**src/rtl/adder_pkg.sv**
```systemverilog
// Shared token type and parameter helpers for the pipelined adder.
// The token carries its operands, partial result and carry from stage to stage.
package adder_pkg;

  localparam int unsigned C_MAX_DATA_W = 64;

  // One in-flight operation. Stage k consumes slice k of a/b and fills slice k of sum.
  typedef struct packed {
    logic                    valid;
    logic                    mode;   // 1 = subtract (b slices inverted, carry-in 1)
    logic                    carry;
    logic [C_MAX_DATA_W-1:0] sum;
    logic [C_MAX_DATA_W-1:0] a;
    logic [C_MAX_DATA_W-1:0] b;
  } stage_tok_t;

  function automatic int unsigned slice_width(input int unsigned data_w,
                                              input int unsigned stages);
    return (stages == 0) ? 0 : data_w / stages;
  endfunction

  function automatic bit cfg_ok(input int unsigned data_w, input int unsigned stages);
    if (stages == 0) return 1'b0;
    return (data_w >= 2) && (data_w <= C_MAX_DATA_W) && (stages <= data_w) &&
           ((data_w % stages) == 0);
  endfunction

endpackage

```
**src/rtl/adder_stage.sv**
```systemverilog
// One carry-chain slice of the pipelined adder: adds slice g_idx of the token
// and registers the whole token together with its carry-out and valid bit.
module adder_stage
  import adder_pkg::*;
#(
  parameter int unsigned g_w   = 4,
  parameter int unsigned g_idx = 0
) (
  input  logic       i_clk,
  input  logic       i_rst_n,
  input  stage_tok_t i_tok,
  output logic       o_ready,
  input  logic       i_ready,
  output stage_tok_t o_tok
);

  localparam int unsigned C_LO = g_idx * g_w;

  stage_tok_t       r_tok;
  stage_tok_t       w_next;
  logic [g_w-1:0]   w_b_slice;
  logic [g_w:0]     w_slice_sum;

  // The stage can take a new token when it is empty or its token is leaving.
  assign o_ready = !r_tok.valid || i_ready;
  assign o_tok   = r_tok;

  always_comb begin
    w_b_slice   = i_tok.b[C_LO +: g_w] ^ {g_w{i_tok.mode}};
    w_slice_sum = {1'b0, i_tok.a[C_LO +: g_w]} + {1'b0, w_b_slice} +
                  {{g_w{1'b0}}, i_tok.carry};
    w_next                  = i_tok;
    w_next.sum[C_LO +: g_w] = w_slice_sum[g_w-1:0];
    w_next.carry            = w_slice_sum[g_w];
  end

  // Data registers only load with a real token so a bubble never disturbs o_C.
  always_ff @(posedge i_clk or negedge i_rst_n) begin
    if (!i_rst_n) begin
      r_tok <= '0;
    end else if (o_ready) begin
      if (i_tok.valid) begin
        r_tok <= w_next;
      end else begin
        r_tok.valid <= 1'b0;
      end
    end
  end

endmodule

```
**src/rtl/pipe_adder.sv**
```systemverilog
// Pipelined unsigned adder split into g_stages carry-chain slices with a
// valid/ready handshake on both sides. Define ADDER_SUB_EN to add i_sub (A-B mode).
//
// Handshake: a transfer happens on a clock edge where valid && ready are both
// high; o_valid/o_C stay stable while stalled, and o_ready may depend on i_ready
// combinationally through the stage chain.
module pipe_adder
  import adder_pkg::*;
#(
  parameter int unsigned g_data_width = 8,
  parameter int unsigned g_stages     = 2
) (
  input  logic                    i_clk,
  input  logic                    i_rst_n,
  input  logic                    i_valid,
  output logic                    o_ready,
  input  logic [g_data_width-1:0] i_A,
  input  logic [g_data_width-1:0] i_B,
`ifdef ADDER_SUB_EN
  input  logic                    i_sub,
`endif
  output logic                    o_valid,
  input  logic                    i_ready,
  output logic [g_data_width:0]   o_C
);

  localparam int unsigned C_W = slice_width(g_data_width, g_stages);

  if (!cfg_ok(g_data_width, g_stages)) begin : g_cfg_err
    $error("pipe_adder: g_data_width must be >=2, <=64 and a multiple of g_stages");
  end

  logic       w_mode;
  stage_tok_t w_tok_in;
  stage_tok_t w_tok_last;
  logic       w_unused_tok;

`ifdef ADDER_SUB_EN
  assign w_mode = i_sub;
`else
  assign w_mode = 1'b0;
`endif

  // Subtraction is A + ~B + 1: the mode bit doubles as the stage-0 carry-in.
  always_comb begin
    w_tok_in                       = '0;
    w_tok_in.valid                 = i_valid;
    w_tok_in.mode                  = w_mode;
    w_tok_in.carry                 = w_mode;
    w_tok_in.a[g_data_width-1:0]   = i_A;
    w_tok_in.b[g_data_width-1:0]   = i_B;
  end

  for (genvar k = 0; k < g_stages; k++) begin : g_stage
    stage_tok_t w_tok_src;
    stage_tok_t w_tok_out;
    logic       w_rdy;
    logic       w_rdy_next;

    if (k == 0) begin : g_first
      assign w_tok_src = w_tok_in;
    end else begin : g_chain
      assign w_tok_src = g_stage[k-1].w_tok_out;
    end

    if (k == g_stages - 1) begin : g_last
      assign w_rdy_next = i_ready;
    end else begin : g_mid
      assign w_rdy_next = g_stage[k+1].w_rdy;
    end

    adder_stage #(
      .g_w   (C_W),
      .g_idx (k)
    ) u_stage (
      .i_clk   (i_clk),
      .i_rst_n (i_rst_n),
      .i_tok   (w_tok_src),
      .o_ready (w_rdy),
      .i_ready (w_rdy_next),
      .o_tok   (w_tok_out)
    );
  end

  assign w_tok_last = g_stage[g_stages-1].w_tok_out;
  assign o_ready    = g_stage[0].w_rdy;
  assign o_valid    = w_tok_last.valid;
  assign o_C        = {w_tok_last.carry, w_tok_last.sum[g_data_width-1:0]};

  // Consumed operand slices and the mode bit are not needed past the last stage.
  assign w_unused_tok = ^w_tok_last;

endmodule
```
**config.mk**
```make
export PLATFORM = asap7
export DESIGN_NAME = pipe_adder
export DESIGN_NICKNAME = d
export VERILOG_FILES = /design/src/rtl/adder_pkg.sv /design/src/rtl/adder_stage.sv /design/src/rtl/pipe_adder.sv
export SDC_FILE = /design/constraint.sdc
export NUM_CORES = 1
export LEC_CHECK = 0
export BUFFER_PORTS_ARGS = -buffer_cell BUFx4_ASAP7_75t_R
export CORE_MARGIN = 1
export CORE_UTILIZATION = 40
export CORNER = BC
export DETAILED_ROUTE_END_ITERATION = 10
export PLACE_DENSITY = 0.68
export SLEW_MARGIN = 5
export SYNTH_ARGS = -nofsm -noshare
export SYNTH_HDL_FRONTEND = slang
export SYNTH_SLANG_ARGS = --single-unit
```
**constraint.sdc**
```tcl
# times in ps, capacitances in fF
create_clock -name i_clk -period 470 [get_ports i_clk]
set_clock_uncertainty 5 [all_clocks]
set_input_delay 47 -clock i_clk [delete_from_list [all_inputs] [get_ports i_clk]]
set_output_delay 47 -clock i_clk [all_outputs]
set_load 1 [all_outputs]
```
==> flow_summary.html, run 1 <==
<table>
<tr><th>Metric</th><th>Value</th></tr>
<tr><th colspan="2">Placement</th></tr>
<tr><td>Routability-driven placement congestion ratio</td><td>0.482</td></tr>
<tr><td>Port bufs</td><td>30</td></tr>
<tr><td>DP Wirelength</td><td>around 260 µm</td></tr>
<tr><th colspan="2">Route</th></tr>
<tr><td>DRC viols</td><td>0</td></tr>
<tr><td>Total wirelength of the detailed-routed design</td><td>309 µm</td></tr>
<tr><td>DR WL/cell</td><td>1.37 µm</td></tr>
<tr><td>Average vias per placed instance</td><td>5.31</td></tr>
<tr><td>Antenna Nets Post-Route</td><td>0</td></tr>
<tr><td>Number of iterations in the first detailed-routing pass</td><td>3</td></tr>
<tr><td>Number of DRC violations after detailed-routing iteration 0</td><td>44</td></tr>
<tr><td>Routed vias</td><td>1,194</td></tr>
<tr><th colspan="2">Logic synthesis</th></tr>
<tr><td>Proportion of netlist area held by the largest area contributor</td><td>0.468</td></tr>
<tr><td>Post-synthesis instance total</td><td>roughly 120</td></tr>
<tr><td>Yosys warning total</td><td>1</td></tr>
<tr><td>Largest area contributor in the netlist</td><td>DFFASRHQNx1_ASAP7_75t_R</td></tr>
<tr><td>Synth Cell Area</td><td>19.5 µm²</td></tr>
<tr><td>Count of cell types in the netlist</td><td>25</td></tr>
<tr><td>Synthesized area per cell</td><td>0.157 µm²</td></tr>
<tr><td>Count of state elements after synthesis</td><td>24</td></tr>
<tr><td>Top cells by area in the synthesized netlist</td><td>DFFASRHQNx1_ASAP7_75t_R, AOI21x1_ASAP7_75t_R, OA21x2_ASAP7_75t_R</td></tr>
<tr><td>Portion of the post-synthesis area used by sequential elements</td><td>0.468</td></tr>
<tr><th colspan="2">Timing</th></tr>
<tr><td>Total negative slack for setup checks</td><td>0 ps</td></tr>
<tr><td>Peak Freq</td><td>4160 MHz</td></tr>
<tr><td>Slew Viols, Final</td><td>0</td></tr>
<tr><td>Post-route fraction of the period consumed by the critical path</td><td>0.512</td></tr>
<tr><td>Final worst path period need</td><td>241 ps</td></tr>
<tr><td># setup viols final</td><td>0</td></tr>
<tr><td>Max transition margin</td><td>0.703</td></tr>
<tr><td>Slew at the pin closest to its max-slew limit</td><td>95.2 ps</td></tr>
<tr><td>RSZ-0062 raised after global routing</td><td>false</td></tr>
<tr><td>Number of endpoints with negative hold slack in the final report</td><td>0</td></tr>
<tr><th colspan="2">Pwr</th></tr>
<tr><td>Cell area power density</td><td>9770 nW/µm²</td></tr>
<tr><td>Combinational Power Share</td><td>0.388</td></tr>
<tr><td>Switching power</td><td>76.5 µW</td></tr>
<tr><td>Final total power</td><td>approximately 240 µW</td></tr>
<tr><td>Sequential Power Share</td><td>0.441</td></tr>
<tr><td>Cell leakage power</td><td>12.4 nW</td></tr>
<tr><td>Switch share</td><td>0.317</td></tr>
<tr><td>Cell-internal power</td><td>165 µW</td></tr>
<tr><td>Proportion of power drawn by the clock network</td><td>0.171</td></tr>
<tr><td>Peak supply drop</td><td>roughly 1.6 mV</td></tr>
<tr><th colspan="2">Worst hold path</th></tr>
<tr><td>Hold WC Path Type</td><td>input pin to async pin</td></tr>
<tr><th colspan="2">Clocking</th></tr>
<tr><td>Post-CTS Resized</td><td>0</td></tr>
<tr><td>TritonCTS clock tree</td><td>built</td></tr>
<tr><td>Worst-skew pair later-pin latency</td><td>between 30 and 40 ps</td></tr>
<tr><td>Hold buffer count at cts</td><td>0</td></tr>
<tr><td>TritonCTS Sinks</td><td>24</td></tr>
<tr><td>Number of levels the H-tree was split into</td><td>1</td></tr>
<tr><td>Buffer levels on the longest clock path</td><td>2</td></tr>
<tr><td>Clock edge transition at the registers on the reported setup and hold paths</td><td>29 ps</td></tr>
<tr><td>Buffer count from post-CTS setup fixing</td><td>0</td></tr>
<tr><td>Number of buffers inserted during clock tree synthesis</td><td>3</td></tr>
<tr><td>Buffer cell driving the clock tree root</td><td>BUFx2_ASAP7_75t_R</td></tr>
<tr><th colspan="2">Layout</th></tr>
<tr><td>Commonest non-fill, non-tap cell in the layout</td><td>BUFx4_ASAP7_75t_R</td></tr>
<tr><td>Area growth, synth to finish</td><td>27.2%</td></tr>
<tr><td>Final-layout fill cell count</td><td>257</td></tr>
<tr><td>Antenna diode count</td><td>0</td></tr>
<tr><td>Number of nets in the finished design</td><td>201</td></tr>
<tr><td>Share of post-route cells with drive strength above 1</td><td>0.440</td></tr>
<tr><td>Commonest non-fill, non-tap cells in the layout</td><td>BUFx4_ASAP7_75t_R, DFFASRHQNx1_ASAP7_75t_R, TIEHIx1_ASAP7_75t_R</td></tr>
<tr><td>Number of flip-flops in the largest register</td><td>24</td></tr>
<tr><th colspan="2">Global route</th></tr>
<tr><td>Global-route wire length before repair</td><td>539 µm</td></tr>
<tr><td>Pin count of the biggest net entering global routing</td><td>25</td></tr>
<tr><td>Gr ovfl total</td><td>0</td></tr>
<tr><td>Global-route usage over all layers</td><td>0.0532</td></tr>
<tr><td>Via count of the first global-routing pass</td><td>~1,200</td></tr>
<tr><th colspan="2">Flow run</th></tr>
<tr><td>Max-cap viol count</td><td>0</td></tr>
<tr><th colspan="2">Setup path</th></tr>
<tr><td>Arrival time at the worst endpoint</td><td>about 190 ps</td></tr>
<tr><td>Element type at the critical path end</td><td>output pin</td></tr>
<tr><td>Largest fanout of any net on the critical path</td><td>14</td></tr>
<tr><td>Required time at the worst-slack endpoint</td><td>418 ps</td></tr>
<tr><td>Setup Crit Path Kind</td><td>flip-flop to output pin</td></tr>
<tr><td>Kind of start point of the critical path</td><td>flip-flop</td></tr>
<tr><th colspan="2">Floorplanning</th></tr>
<tr><td>Std-Cell Rows</td><td>25</td></tr>
<tr><td>Top-Level Pins</td><td>31</td></tr>
<tr><td>Starting utilization of the core area</td><td>0.417</td></tr>
<tr><td>Horizontal die dimension</td><td>8.97 µm</td></tr>
<tr><td>Y dimension of the die</td><td>about 9 µm</td></tr>
<tr><td>Core footprint</td><td>between 40 and 50 µm²</td></tr>
<tr><td>Area enclosed by the die boundary</td><td>~80 µm²</td></tr>
<tr><th colspan="2">Run status</th></tr>
<tr><td>Status</td><td>finished clean</td></tr>
</table>
-- routing by layer --
| metal | wire length (µm) | global-route usage |
|---|---|---|
| M2 | 119 | 0.116 |
| M6 | 0 | 0 |
| M3 | 152 | 0.105 |
| M7 | 0 | 0 |
| M5 | 18 | 0.0280 |
| M4 | 18 | 0.0121 |
-- cell families after synthesis --
group | after synthesis | synth area share
flip-flops | 24 | 0.468
buffers and inverters | 26 | 0.0772
AO/OA/AOI/OAI | 38 | 0.238
adder cells (fa/ha/maj) | 8 | 0.0727
XOR/XNOR | 4 | 0.0330
AND/OR/NAND/NOR | 23 | 0.109
other | 1 | 0.00225
-- power groups by stage --
stage                     clock network, mW  logic, mW  registers, mW
after floorplan                           0     0.0711          0.104
after global placement                    0     0.0937          0.109
after detailed placement                  0     0.0948          0.109
after CTS                            0.0420     0.0950          0.107
after global routing                 0.0443     0.0988          0.108
final                                0.0412     0.0939          0.107
-- worst max-delay path, stage by stage, from the launching register on --
cell	delay, ps
DFFASRHQNx1_ASAP7_75t_R	83
OR3x1_ASAP7_75t_R	44
BUFx4_ASAP7_75t_R	25
-- cell usage after synthesis --
library cell	count
AND2x2_ASAP7_75t_R	9
AO21x2_ASAP7_75t_R	7
AOI211x1_ASAP7_75t_R	1
AOI21x1_ASAP7_75t_R	11
AOI221x1_ASAP7_75t_R	1
BUFx2_ASAP7_75t_R	1
BUFx3_ASAP7_75t_R	3
BUFx6f_ASAP7_75t_R	2
DFFASRHQNx1_ASAP7_75t_R	24
FAx1_ASAP7_75t_R	5
INVx1_ASAP7_75t_R	20
MAJx2_ASAP7_75t_R	3
NAND2x1_ASAP7_75t_R	2
NAND2x2_ASAP7_75t_R	1
NOR2x1_ASAP7_75t_R	6
NOR2x2_ASAP7_75t_R	1
OA211x2_ASAP7_75t_R	1
OA21x2_ASAP7_75t_R	11
OA31x2_ASAP7_75t_R	3
OAI21x1_ASAP7_75t_R	3
OR2x2_ASAP7_75t_R	3
OR3x1_ASAP7_75t_R	1
TIEHIx1_ASAP7_75t_R	1
XNOR2x2_ASAP7_75t_R	2
XOR2x2_ASAP7_75t_R	2
-- worst paths after layout --
kind | slack [ps] | to | from | depth (start not counted)
max in group asynchronous | 436 | g_stage[0].u_stage.o_tok[70]$_DFFE_PN0P_ | i_rst_n | 1
max | 229 | o_ready | g_stage[0].u_stage.o_tok[194]$_DFFE_PN0P_ | 2
min | 9 | g_stage[0].u_stage.o_tok[194]$_DFFE_PN0P_ | i_rst_n | 1
max reg2reg | 255 | g_stage[1].u_stage.o_tok[134]$_DFFE_PN0P_ | g_stage[0].u_stage.o_tok[4]$_DFFE_PN0P_ | 7
min in group i_clk | 15 | g_stage[1].u_stage.o_tok[194]$_DFFE_PN0P_ | i_ready | 2
min reg2reg | 37 | g_stage[1].u_stage.o_tok[129]$_DFFE_PN0P_ | g_stage[0].u_stage.o_tok[129]$_DFFE_PN0P_ | 1
-- stage by stage --
stage	cell area (µm²)	hold WS, ps	cells	util	setup WS [ps]
2_1_floorplan	20.5	25.1	147	-	263
4_1_cts	24.7	9.34	225	0.530	228
3_5_place_dp	24.3	36.5	221	0.522	252
6_report	24.7	9.00	225	0.530	229
3_3_place_gp	24.3	36.2	221	0.522	254
5_1_grt	24.7	7.41	225	0.530	221
-- final cells by class --
class | instances | area [µm²] | area share
repair buffers | 30 | 3.06 | 0.124
clock buffers | 4 | 0.394 | 0.0159
inverters | 20 | 0.875 | 0.0354
tie cells | 24 | 1.05 | 0.0424
flip-flops and latches | 24 | 9.10 | 0.368
well taps | 50 | 1.46 | 0.0589
multi-input cells | 73 | 8.81 | 0.356
Power figures use the tool's default switching activity.
==> run 2, diff against run 1 <==
--- a/config.mk
+++ b/config.mk
@@ -10,7 +10,7 @@
 export CORE_UTILIZATION = 40
 export CORNER = BC
 export DETAILED_ROUTE_END_ITERATION = 10
-export PLACE_DENSITY = 0.68
+export PLACE_DENSITY = 0.7
 export SLEW_MARGIN = 5
 export SYNTH_ARGS = -nofsm -noshare
 export SYNTH_HDL_FRONTEND = slang
==> constraint.sdc (replaced) <==
# times in ps, capacitances in fF
create_clock -name i_clk -period 220 [get_ports i_clk]
set_clock_uncertainty 5 [all_clocks]
set_input_delay 22 -clock i_clk [delete_from_list [all_inputs] [get_ports i_clk]]
set_output_delay 22 -clock i_clk [all_outputs]
set_load 1 [all_outputs]
==> run 2 against run 1 <==
Compared with the run above: via count grew 3.1%; critical path type is now flip-flop to flip-flop; non-clock buffer count grew 11; final area grew 2.7%; largest power group unchanged; worst hold slack lost 0.35 ps.
==> flow_summary.html, run 2 (synthesis gave the netlist of run 1 again) <==
<table>
<tr><th>Metric</th><th>Value</th></tr>
<tr><th colspan="2">Setup path</th></tr>
<tr><td>Kind of start point of the critical path</td><td>flip-flop</td></tr>
<tr><td>Beginning of the worst register-to-register path</td><td>g_stage[0].u_stage.o_tok[68]$_DFFE_PN0P_</td></tr>
<tr><td>Element type at the critical path end</td><td>flip-flop</td></tr>
<tr><td>Capture instance of the worst register-to-register path</td><td>g_stage[1].u_stage.o_tok[134]$_DFFE_PN0P_</td></tr>
<tr><td>Worst-case reg-to-reg path depth</td><td>7</td></tr>
<tr><td>Required time at the worst-slack endpoint</td><td>240 ps</td></tr>
<tr><td>Setup Crit Path Kind</td><td>flip-flop to flip-flop</td></tr>
<tr><td>R2R setup slack</td><td>approximately 22 ps</td></tr>
<tr><td>Arrival time at the worst endpoint</td><td>roughly 220 ps</td></tr>
<tr><td>Largest fanout of any net on the critical path</td><td>2</td></tr>
<tr><th colspan="2">Layout</th></tr>
<tr><td>Antenna diode count</td><td>0</td></tr>
<tr><td>Number of nets in the finished design</td><td>212</td></tr>
<tr><td>Commonest non-fill, non-tap cells in the layout</td><td>BUFx4_ASAP7_75t_R, DFFASRHQNx1_ASAP7_75t_R, TIEHIx1_ASAP7_75t_R</td></tr>
<tr><td>Number of flip-flops in the largest register</td><td>24</td></tr>
<tr><td>Area growth, synth to finish</td><td>30.6%</td></tr>
<tr><td>Commonest non-fill, non-tap cell in the layout</td><td>BUFx4_ASAP7_75t_R</td></tr>
<tr><td>Share of post-route cells with drive strength above 1</td><td>0.470</td></tr>
<tr><td>Utilization after layout</td><td>0.544</td></tr>
<tr><th colspan="2">Route</th></tr>
<tr><td>Number of iterations in the first detailed-routing pass</td><td>3</td></tr>
<tr><td>DRC viols</td><td>0</td></tr>
<tr><td>Total wirelength of the detailed-routed design</td><td>about 320 µm</td></tr>
<tr><td>Average vias per placed instance</td><td>5.24</td></tr>
<tr><td>Routed length on M3</td><td>152 µm</td></tr>
<tr><td>Amount of wire on M4 after detailed routing</td><td>around 18 µm</td></tr>
<tr><td>DR WL/cell</td><td>1.36 µm</td></tr>
<tr><td>M2 layer wirelength in the final routing</td><td>130 µm</td></tr>
<tr><td>Antenna Nets Post-Route</td><td>0</td></tr>
<tr><td>Number of DRC violations after detailed-routing iteration 0</td><td>32</td></tr>
<tr><td>Routed vias</td><td>1,231</td></tr>
<tr><th colspan="2">Floorplanning</th></tr>
<tr><td>Horizontal die dimension</td><td>8.97 µm</td></tr>
<tr><td>Top-Level Pins</td><td>31</td></tr>
<tr><td>Y dimension of the die</td><td>about 9 µm</td></tr>
<tr><td>Std-Cell Rows</td><td>25</td></tr>
<tr><td>Starting utilization of the core area</td><td>0.417</td></tr>
<tr><td>Area enclosed by the die boundary</td><td>80.5 µm²</td></tr>
<tr><td>Core footprint</td><td>46.7 µm²</td></tr>
<tr><th colspan="2">Clocking</th></tr>
<tr><td>Post-CTS Resized</td><td>0</td></tr>
<tr><td>Number of levels the H-tree was split into</td><td>1</td></tr>
<tr><td>Buffer cell driving the clock tree root</td><td>BUFx2_ASAP7_75t_R</td></tr>
<tr><td>TritonCTS clock tree</td><td>built</td></tr>
<tr><td>Buffer levels on the longest clock path</td><td>2</td></tr>
<tr><td>Number of buffers inserted during clock tree synthesis</td><td>3</td></tr>
<tr><td>Clock edge transition at the registers on the reported setup and hold paths</td><td>27 ps</td></tr>
<tr><td>Worst-skew pair later-pin latency</td><td>35 ps</td></tr>
<tr><td>TritonCTS Sinks</td><td>24</td></tr>
<tr><th colspan="2">Timing</th></tr>
<tr><td>Post-route fraction of the period consumed by the critical path</td><td>0.898</td></tr>
<tr><td>Max transition margin</td><td>0.763</td></tr>
<tr><td>Number of endpoints with negative hold slack in the final report</td><td>0</td></tr>
<tr><td>Final worst path period need</td><td>~200 ps</td></tr>
<tr><td># setup viols final</td><td>0</td></tr>
<tr><td>Total negative slack for setup checks</td><td>0 ps</td></tr>
<tr><td>Peak Freq</td><td>approximately 5100 MHz</td></tr>
<tr><td>Slew at the pin closest to its max-slew limit</td><td>around 76 ps</td></tr>
<tr><td>Slew Viols, Final</td><td>0</td></tr>
<tr><td>Final setup margin</td><td>22.4 ps</td></tr>
<tr><td>RSZ-0062 raised after global routing</td><td>false</td></tr>
<tr><th colspan="2">Placement</th></tr>
<tr><td>Port bufs</td><td>30</td></tr>
<tr><td>Setup WS pre-CTS</td><td>23.5 ps</td></tr>
<tr><td>Routability-driven placement congestion ratio</td><td>~0.48</td></tr>
<tr><td>DP Wirelength</td><td>roughly 260 µm</td></tr>
<tr><th colspan="2">Run status</th></tr>
<tr><td>Status</td><td>finished clean</td></tr>
<tr><th colspan="2">Pwr</th></tr>
<tr><td>Peak supply drop</td><td>3.45 mV</td></tr>
<tr><td>Cell area power density</td><td>a little under 20,000 nW/µm²</td></tr>
<tr><td>Cell leakage power</td><td>12.7 nW</td></tr>
<tr><th colspan="2">Worst hold path</th></tr>
<tr><td>Hold Path End</td><td>g_stage[0].u_stage.o_tok[128]$_DFFE_PN0P_</td></tr>
<tr><td>Number of stages on the worst hold path</td><td>4</td></tr>
<tr><td>Hold Crit Start</td><td>i_B[0]</td></tr>
<tr><td>Hold WC Path Type</td><td>input pin to flip-flop</td></tr>
<tr><th colspan="2">Global route</th></tr>
<tr><td>Gr ovfl total</td><td>0</td></tr>
<tr><td>Via count of the first global-routing pass</td><td>1,268</td></tr>
<tr><td>Pin count of the biggest net entering global routing</td><td>25</td></tr>
<tr><td>Global-route wire length before repair</td><td>543 µm</td></tr>
<tr><td>Global-route usage over all layers</td><td>0.0534</td></tr>
<tr><th colspan="2">Flow run</th></tr>
<tr><td>Max-cap viol count</td><td>0</td></tr>
</table>
==> run 2: cell types whose count changed in the layout (fill, tap and decap cells not counted) <==
| cell | change |
|---|---|
| BUFx8_ASAP7_75t_R | -1 |
| BUFx2_ASAP7_75t_R | +9 |
| BUFx3_ASAP7_75t_R | +2 |
==> run 2: critical path, stage by stage, from the launching register on <==
cell and delay (ps):
DFFASRHQNx1_ASAP7_75t_R 43, INVx1_ASAP7_75t_R 13, FAx1_ASAP7_75t_R 23, INVx1_ASAP7_75t_R 13, FAx1_ASAP7_75t_R 25, XOR2x2_ASAP7_75t_R 31, XNOR2x2_ASAP7_75t_R 20, OA21x2_ASAP7_75t_R 15
==> run 2: per-stage QoR <==
| step | instances | area, µm² | hold slack, ps | total power [mW] |
|---|---|---|---|---|
| after floorplan | 147 | 20.5 | 0.0965 | 0.375 |
| final | 235 | 25.4 | 8.65 | 0.500 |
| after global placement | 223 | 24.5 | 26.1 | 0.435 |
| after detailed placement | 223 | 24.5 | 25.8 | 0.438 |
| after global routing | 235 | 25.4 | 7.16 | 0.519 |
| after CTS | 234 | 25.3 | 1.27 | 0.504 |
==> run 2: report_power, final <==
part	total, mW	leakage [nW]	internal [mW]	switching [mW]
combinational	0.209	9.70	0.125	0.0836
sequential	0.226	2.90	0.194	0.0327
clock	0.0647	0.130	0.0188	0.0459
total	0.500	12.7	0.338	0.162
==> run 2: metal layers <==
layer,up-vias,part of all wire,GRT usage
M3,47,0.48,0.105
M1,482,-,-
M5,0,0.053,0.0280
M7,-,0,0
M4,16,0.056,0.0126
M6,0,0,0
M2,686,0.41,0.117
==> run 2: area by class of cell <==
| type | count | area, µm² |
|---|---|---|
| Tap cell | 50 | 1.46 |
| Tie cell | 24 | 1.05 |
| Fill cell | 237 | 21.3 |
| Clock buffer | 3 | 0.219 |
| Multi-Input combinational cell | 73 | 8.81 |
| Inverter | 20 | 0.875 |
| Sequential cell | 24 | 9.10 |
| Timing Repair Buffer | 41 | 3.89 |
==> run 2: worst max path at each step <==
| stage | from | to | slack [ps] | cells after the start |
|---|---|---|---|---|
| finish | g_stage[0].u_stage.o_tok[68]$_DFFE_PN0P_ | g_stage[1].u_stage.o_tok[134]$_DFFE_PN0P_ | 22 | 7 |
| global placement | g_stage[0].u_stage.o_tok[68]$_DFFE_PN0P_ | g_stage[1].u_stage.o_tok[134]$_DFFE_PN0P_ | 26 | 7 |
| CTS | g_stage[0].u_stage.o_tok[68]$_DFFE_PN0P_ | g_stage[1].u_stage.o_tok[134]$_DFFE_PN0P_ | 21 | 7 |
| detailed placement | g_stage[0].u_stage.o_tok[68]$_DFFE_PN0P_ | g_stage[1].u_stage.o_tok[134]$_DFFE_PN0P_ | 24 | 7 |
| global route | g_stage[0].u_stage.o_tok[68]$_DFFE_PN0P_ | g_stage[1].u_stage.o_tok[134]$_DFFE_PN0P_ | 16 | 7 |
| floorplan | g_stage[0].u_stage.o_tok[68]$_DFFE_PN0P_ | g_stage[1].u_stage.o_tok[134]$_DFFE_PN0P_ | 13 | 7 |
==> run 2: what timing repair did <==
| item | in CTS | in global routing |
|---|---|---|
| hold buffers | 8 | 1 |
| endpoints found under the hold margin | 30 | 1 |
| setup buffers | 0 | 0 |
==> run 3, diff against run 2 <==
--- a/config.mk
+++ b/config.mk
@@ -6,11 +6,12 @@
 export NUM_CORES = 1
 export LEC_CHECK = 0
 export BUFFER_PORTS_ARGS = -buffer_cell BUFx4_ASAP7_75t_R
+export CAP_MARGIN = 20
 export CORE_MARGIN = 1
 export CORE_UTILIZATION = 40
 export CORNER = BC
 export DETAILED_ROUTE_END_ITERATION = 10
-export PLACE_DENSITY = 0.7
+export PLACE_DENSITY = 0.64
 export SLEW_MARGIN = 5
 export SYNTH_ARGS = -nofsm -noshare
 export SYNTH_HDL_FRONTEND = slang
==> run 3 against run 2 <==
Compared with the run above: total power rose by 0.11%; count of clock-buffer cells in the layout did not move; first-iteration DRC count fell by 13%; utilization did not move; critical endpoint unchanged; highest routed layer unchanged.
==> flow_summary.html, run 3 (synthesis gave the netlist of run 1 again) <==
<table>
<tr><th>Metric</th><th>Value</th></tr>
<tr><th colspan="2">Route</th></tr>
<tr><td>Antenna Nets Post-Route</td><td>0</td></tr>
<tr><td>DR WL/cell</td><td>1.36 µm</td></tr>
<tr><td>DRC viols</td><td>0</td></tr>
<tr><td>Routed length on M3</td><td>148 µm</td></tr>
<tr><td>Amount of wire on M4 after detailed routing</td><td>roughly 28 µm</td></tr>
<tr><td>Average vias per placed instance</td><td>5.30</td></tr>
<tr><td>Number of iterations in the first detailed-routing pass</td><td>3</td></tr>
<tr><td>M2 layer wirelength in the final routing</td><td>126 µm</td></tr>
<tr><td>Routed vias</td><td>1,245</td></tr>
<tr><td>Total wirelength of the detailed-routed design</td><td>approximately 320 µm</td></tr>
<tr><td>Number of DRC violations after detailed-routing iteration 0</td><td>28</td></tr>
<tr><th colspan="2">Placement</th></tr>
<tr><td>Placed inst area</td><td>24.5 µm²</td></tr>
<tr><td>Port bufs</td><td>30</td></tr>
<tr><td>DP Wirelength</td><td>253 µm</td></tr>
<tr><td>Routability-driven placement congestion ratio</td><td>0.500</td></tr>
<tr><td>Cells after DPL</td><td>~220</td></tr>
<tr><th colspan="2">Floorplanning</th></tr>
<tr><td>Horizontal die dimension</td><td>approximately 9 µm</td></tr>
<tr><td>Area enclosed by the die boundary</td><td>roughly 81 µm²</td></tr>
<tr><td>Std-Cell Rows</td><td>25</td></tr>
<tr><td>Starting utilization of the core area</td><td>0.417</td></tr>
<tr><td>Y dimension of the die</td><td>approximately 9 µm</td></tr>
<tr><td>Top-Level Pins</td><td>31</td></tr>
<tr><td>Core footprint</td><td>about 47 µm²</td></tr>
<tr><th colspan="2">Timing</th></tr>
<tr><td>Slew at the pin closest to its max-slew limit</td><td>~76 ps</td></tr>
<tr><td>Number of endpoints with negative hold slack in the final report</td><td>0</td></tr>
<tr><td># setup viols final</td><td>0</td></tr>
<tr><td>RSZ-0062 raised after global routing</td><td>false</td></tr>
<tr><td>Peak Freq</td><td>5050 MHz</td></tr>
<tr><td>Slew Viols, Final</td><td>0</td></tr>
<tr><td>Final worst path period need</td><td>198 ps</td></tr>
<tr><td>Max transition margin</td><td>0.761</td></tr>
<tr><td>Post-route fraction of the period consumed by the critical path</td><td>0.900</td></tr>
<tr><td>Total negative slack for setup checks</td><td>0 ps</td></tr>
<tr><th colspan="2">Clocking</th></tr>
<tr><td>Number of levels the H-tree was split into</td><td>1</td></tr>
<tr><td>Number of buffers inserted during clock tree synthesis</td><td>3</td></tr>
<tr><td>Worst-skew pair later-pin latency</td><td>36 ps</td></tr>
<tr><td>Post-CTS Resized</td><td>0</td></tr>
<tr><td>Buffer cell driving the clock tree root</td><td>BUFx2_ASAP7_75t_R</td></tr>
<tr><td>Buffer levels on the longest clock path</td><td>2</td></tr>
<tr><td>TritonCTS Sinks</td><td>24</td></tr>
<tr><td>TritonCTS clock tree</td><td>built</td></tr>
<tr><td>Clock edge transition at the registers on the reported setup and hold paths</td><td>between 20 and 30 ps</td></tr>
<tr><th colspan="2">Layout</th></tr>
<tr><td>Antenna diode count</td><td>0</td></tr>
<tr><td>Summed area of non-filler cells in the final layout</td><td>approximately 25 µm²</td></tr>
<tr><td>Number of flip-flops in the largest register</td><td>24</td></tr>
<tr><td>Commonest non-fill, non-tap cell in the layout</td><td>BUFx4_ASAP7_75t_R</td></tr>
<tr><td>Final std cells w/o fill</td><td>~240</td></tr>
<tr><td>Share of post-route cells with drive strength above 1</td><td>0.470</td></tr>
<tr><td>Number of nets in the finished design</td><td>roughly 210</td></tr>
<tr><td>Area growth, synth to finish</td><td>30.6%</td></tr>
<tr><td>Commonest non-fill, non-tap cells in the layout</td><td>BUFx4_ASAP7_75t_R, DFFASRHQNx1_ASAP7_75t_R, TIEHIx1_ASAP7_75t_R</td></tr>
<tr><th colspan="2">Global route</th></tr>
<tr><td>Global-route usage over all layers</td><td>0.0557</td></tr>
<tr><td>Pin count of the biggest net entering global routing</td><td>25</td></tr>
<tr><td>Via count of the first global-routing pass</td><td>1,250</td></tr>
<tr><td>Gr ovfl total</td><td>0</td></tr>
<tr><td>Global-route wire length before repair</td><td>566 µm</td></tr>
<tr><th colspan="2">Setup path</th></tr>
<tr><td>Setup Crit Path Kind</td><td>flip-flop to flip-flop</td></tr>
<tr><td>Largest fanout of any net on the critical path</td><td>2</td></tr>
<tr><td>Kind of start point of the critical path</td><td>flip-flop</td></tr>
<tr><td>Ordered list of cells on the worst path</td><td>INVx1, FAx1, INVx1, FAx1, XOR2x2, XNOR2x2, OA21x2</td></tr>
<tr><td>Element type at the critical path end</td><td>flip-flop</td></tr>
<tr><td>Arrival time at the worst endpoint</td><td>217 ps</td></tr>
<tr><td>Required time at the worst-slack endpoint</td><td>239 ps</td></tr>
<tr><td>Worst-case reg-to-reg path depth</td><td>7</td></tr>
<tr><td>Critical path's slowest cell</td><td>DFFASRHQNx1_ASAP7_75t_R</td></tr>
<tr><td>Largest stage delay on the critical path</td><td>42 ps</td></tr>
<tr><th colspan="2">Worst hold path</th></tr>
<tr><td>Hold WC Path Type</td><td>input pin to flip-flop</td></tr>
<tr><td>Number of stages on the worst hold path</td><td>3</td></tr>
<tr><th colspan="2">Pwr</th></tr>
<tr><td>Cell area power density</td><td>just under 20,000 nW/µm²</td></tr>
<tr><td>Peak supply drop</td><td>approximately 3.5 mV</td></tr>
<tr><td>Cell leakage power</td><td>12.7 nW</td></tr>
<tr><th colspan="2">Run status</th></tr>
<tr><td>Status</td><td>finished clean</td></tr>
<tr><th colspan="2">Flow run</th></tr>
<tr><td>Max-cap viol count</td><td>0</td></tr>
</table>
## run 3: cell counts in the layout (fill, tap and decap cells not counted)
Identical to the previous run, type by type.
## run 3: per-layer routing
metal  track usage  up-vias  part of all wire
M1               -      482                 -
M4          0.0147       17             0.088
M5          0.0242        0             0.050
M6               0        0                 0
M3           0.107       64              0.46
M7               0        -                 0
M2           0.128      682              0.39
## run 3: cell type report
cell class,instances,area (µm²)
tie cells,24,1.05
inverters,20,0.875
clock buffers,3,0.219
fillers,245,21.3
multi-input cells,73,8.81
flip-flops and latches,24,9.10
repair buffers,41,3.89
well taps,50,1.46
## run 3: critical path: cells and delay by family (launching register included)
kind / cells / cell delay [ps]
buffers and inverters: 2 / 25
AO/OA/AOI/OAI: 1 / 15
flip-flops: 1 / 42
adder cells (fa/ha/maj): 2 / 48
XOR/XNOR: 2 / 51
## run 3: where the power goes
group	switching, mW	internal, mW
Clock	0.0464	0.0188
Sequential	0.0328	0.194
Combinational	0.0836	0.125
## run 3: through the flow
stage	setup WS [ps]	power, mW	util	hold WS, ps
floorplan	13.2	0.375	-	0.0965
CTS	20.5	0.504	0.543	0.775
global route	15.2	0.520	0.544	7.36
finish	21.9	0.500	0.544	9.38
global placement	26.1	0.435	0.526	25.9
detailed placement	24.4	0.438	0.526	25.7
## run 3: path summary, 6_finish.rpt
path	start	endpoint	slack, ps
worst min-delay path	i_B[5]	g_stage[0].u_stage.o_tok[5]$_DFFE_PN0P_	9
min in group asynchronous	i_rst_n	g_stage[1].u_stage.o_tok[194]$_DFFE_PN0P_	15
worst max register to register	g_stage[0].u_stage.o_tok[68]$_DFFE_PN0P_	g_stage[1].u_stage.o_tok[134]$_DFFE_PN0P_	22
worst max-delay path	g_stage[0].u_stage.o_tok[68]$_DFFE_PN0P_	g_stage[1].u_stage.o_tok[134]$_DFFE_PN0P_	22
max in group asynchronous	i_rst_n	g_stage[0].u_stage.o_tok[192]$_DFFE_PN0P_	176
worst min register to register	g_stage[0].u_stage.o_tok[128]$_DFFE_PN0P_	g_stage[0].u_stage.o_tok[128]$_DFFE_PN0P_	38
## run 3: what timing repair did
item | CTS | global route
endpoints found under the hold margin | 30 | 1
setup buffers | 0 | 0
hold buffers | 8 | 1
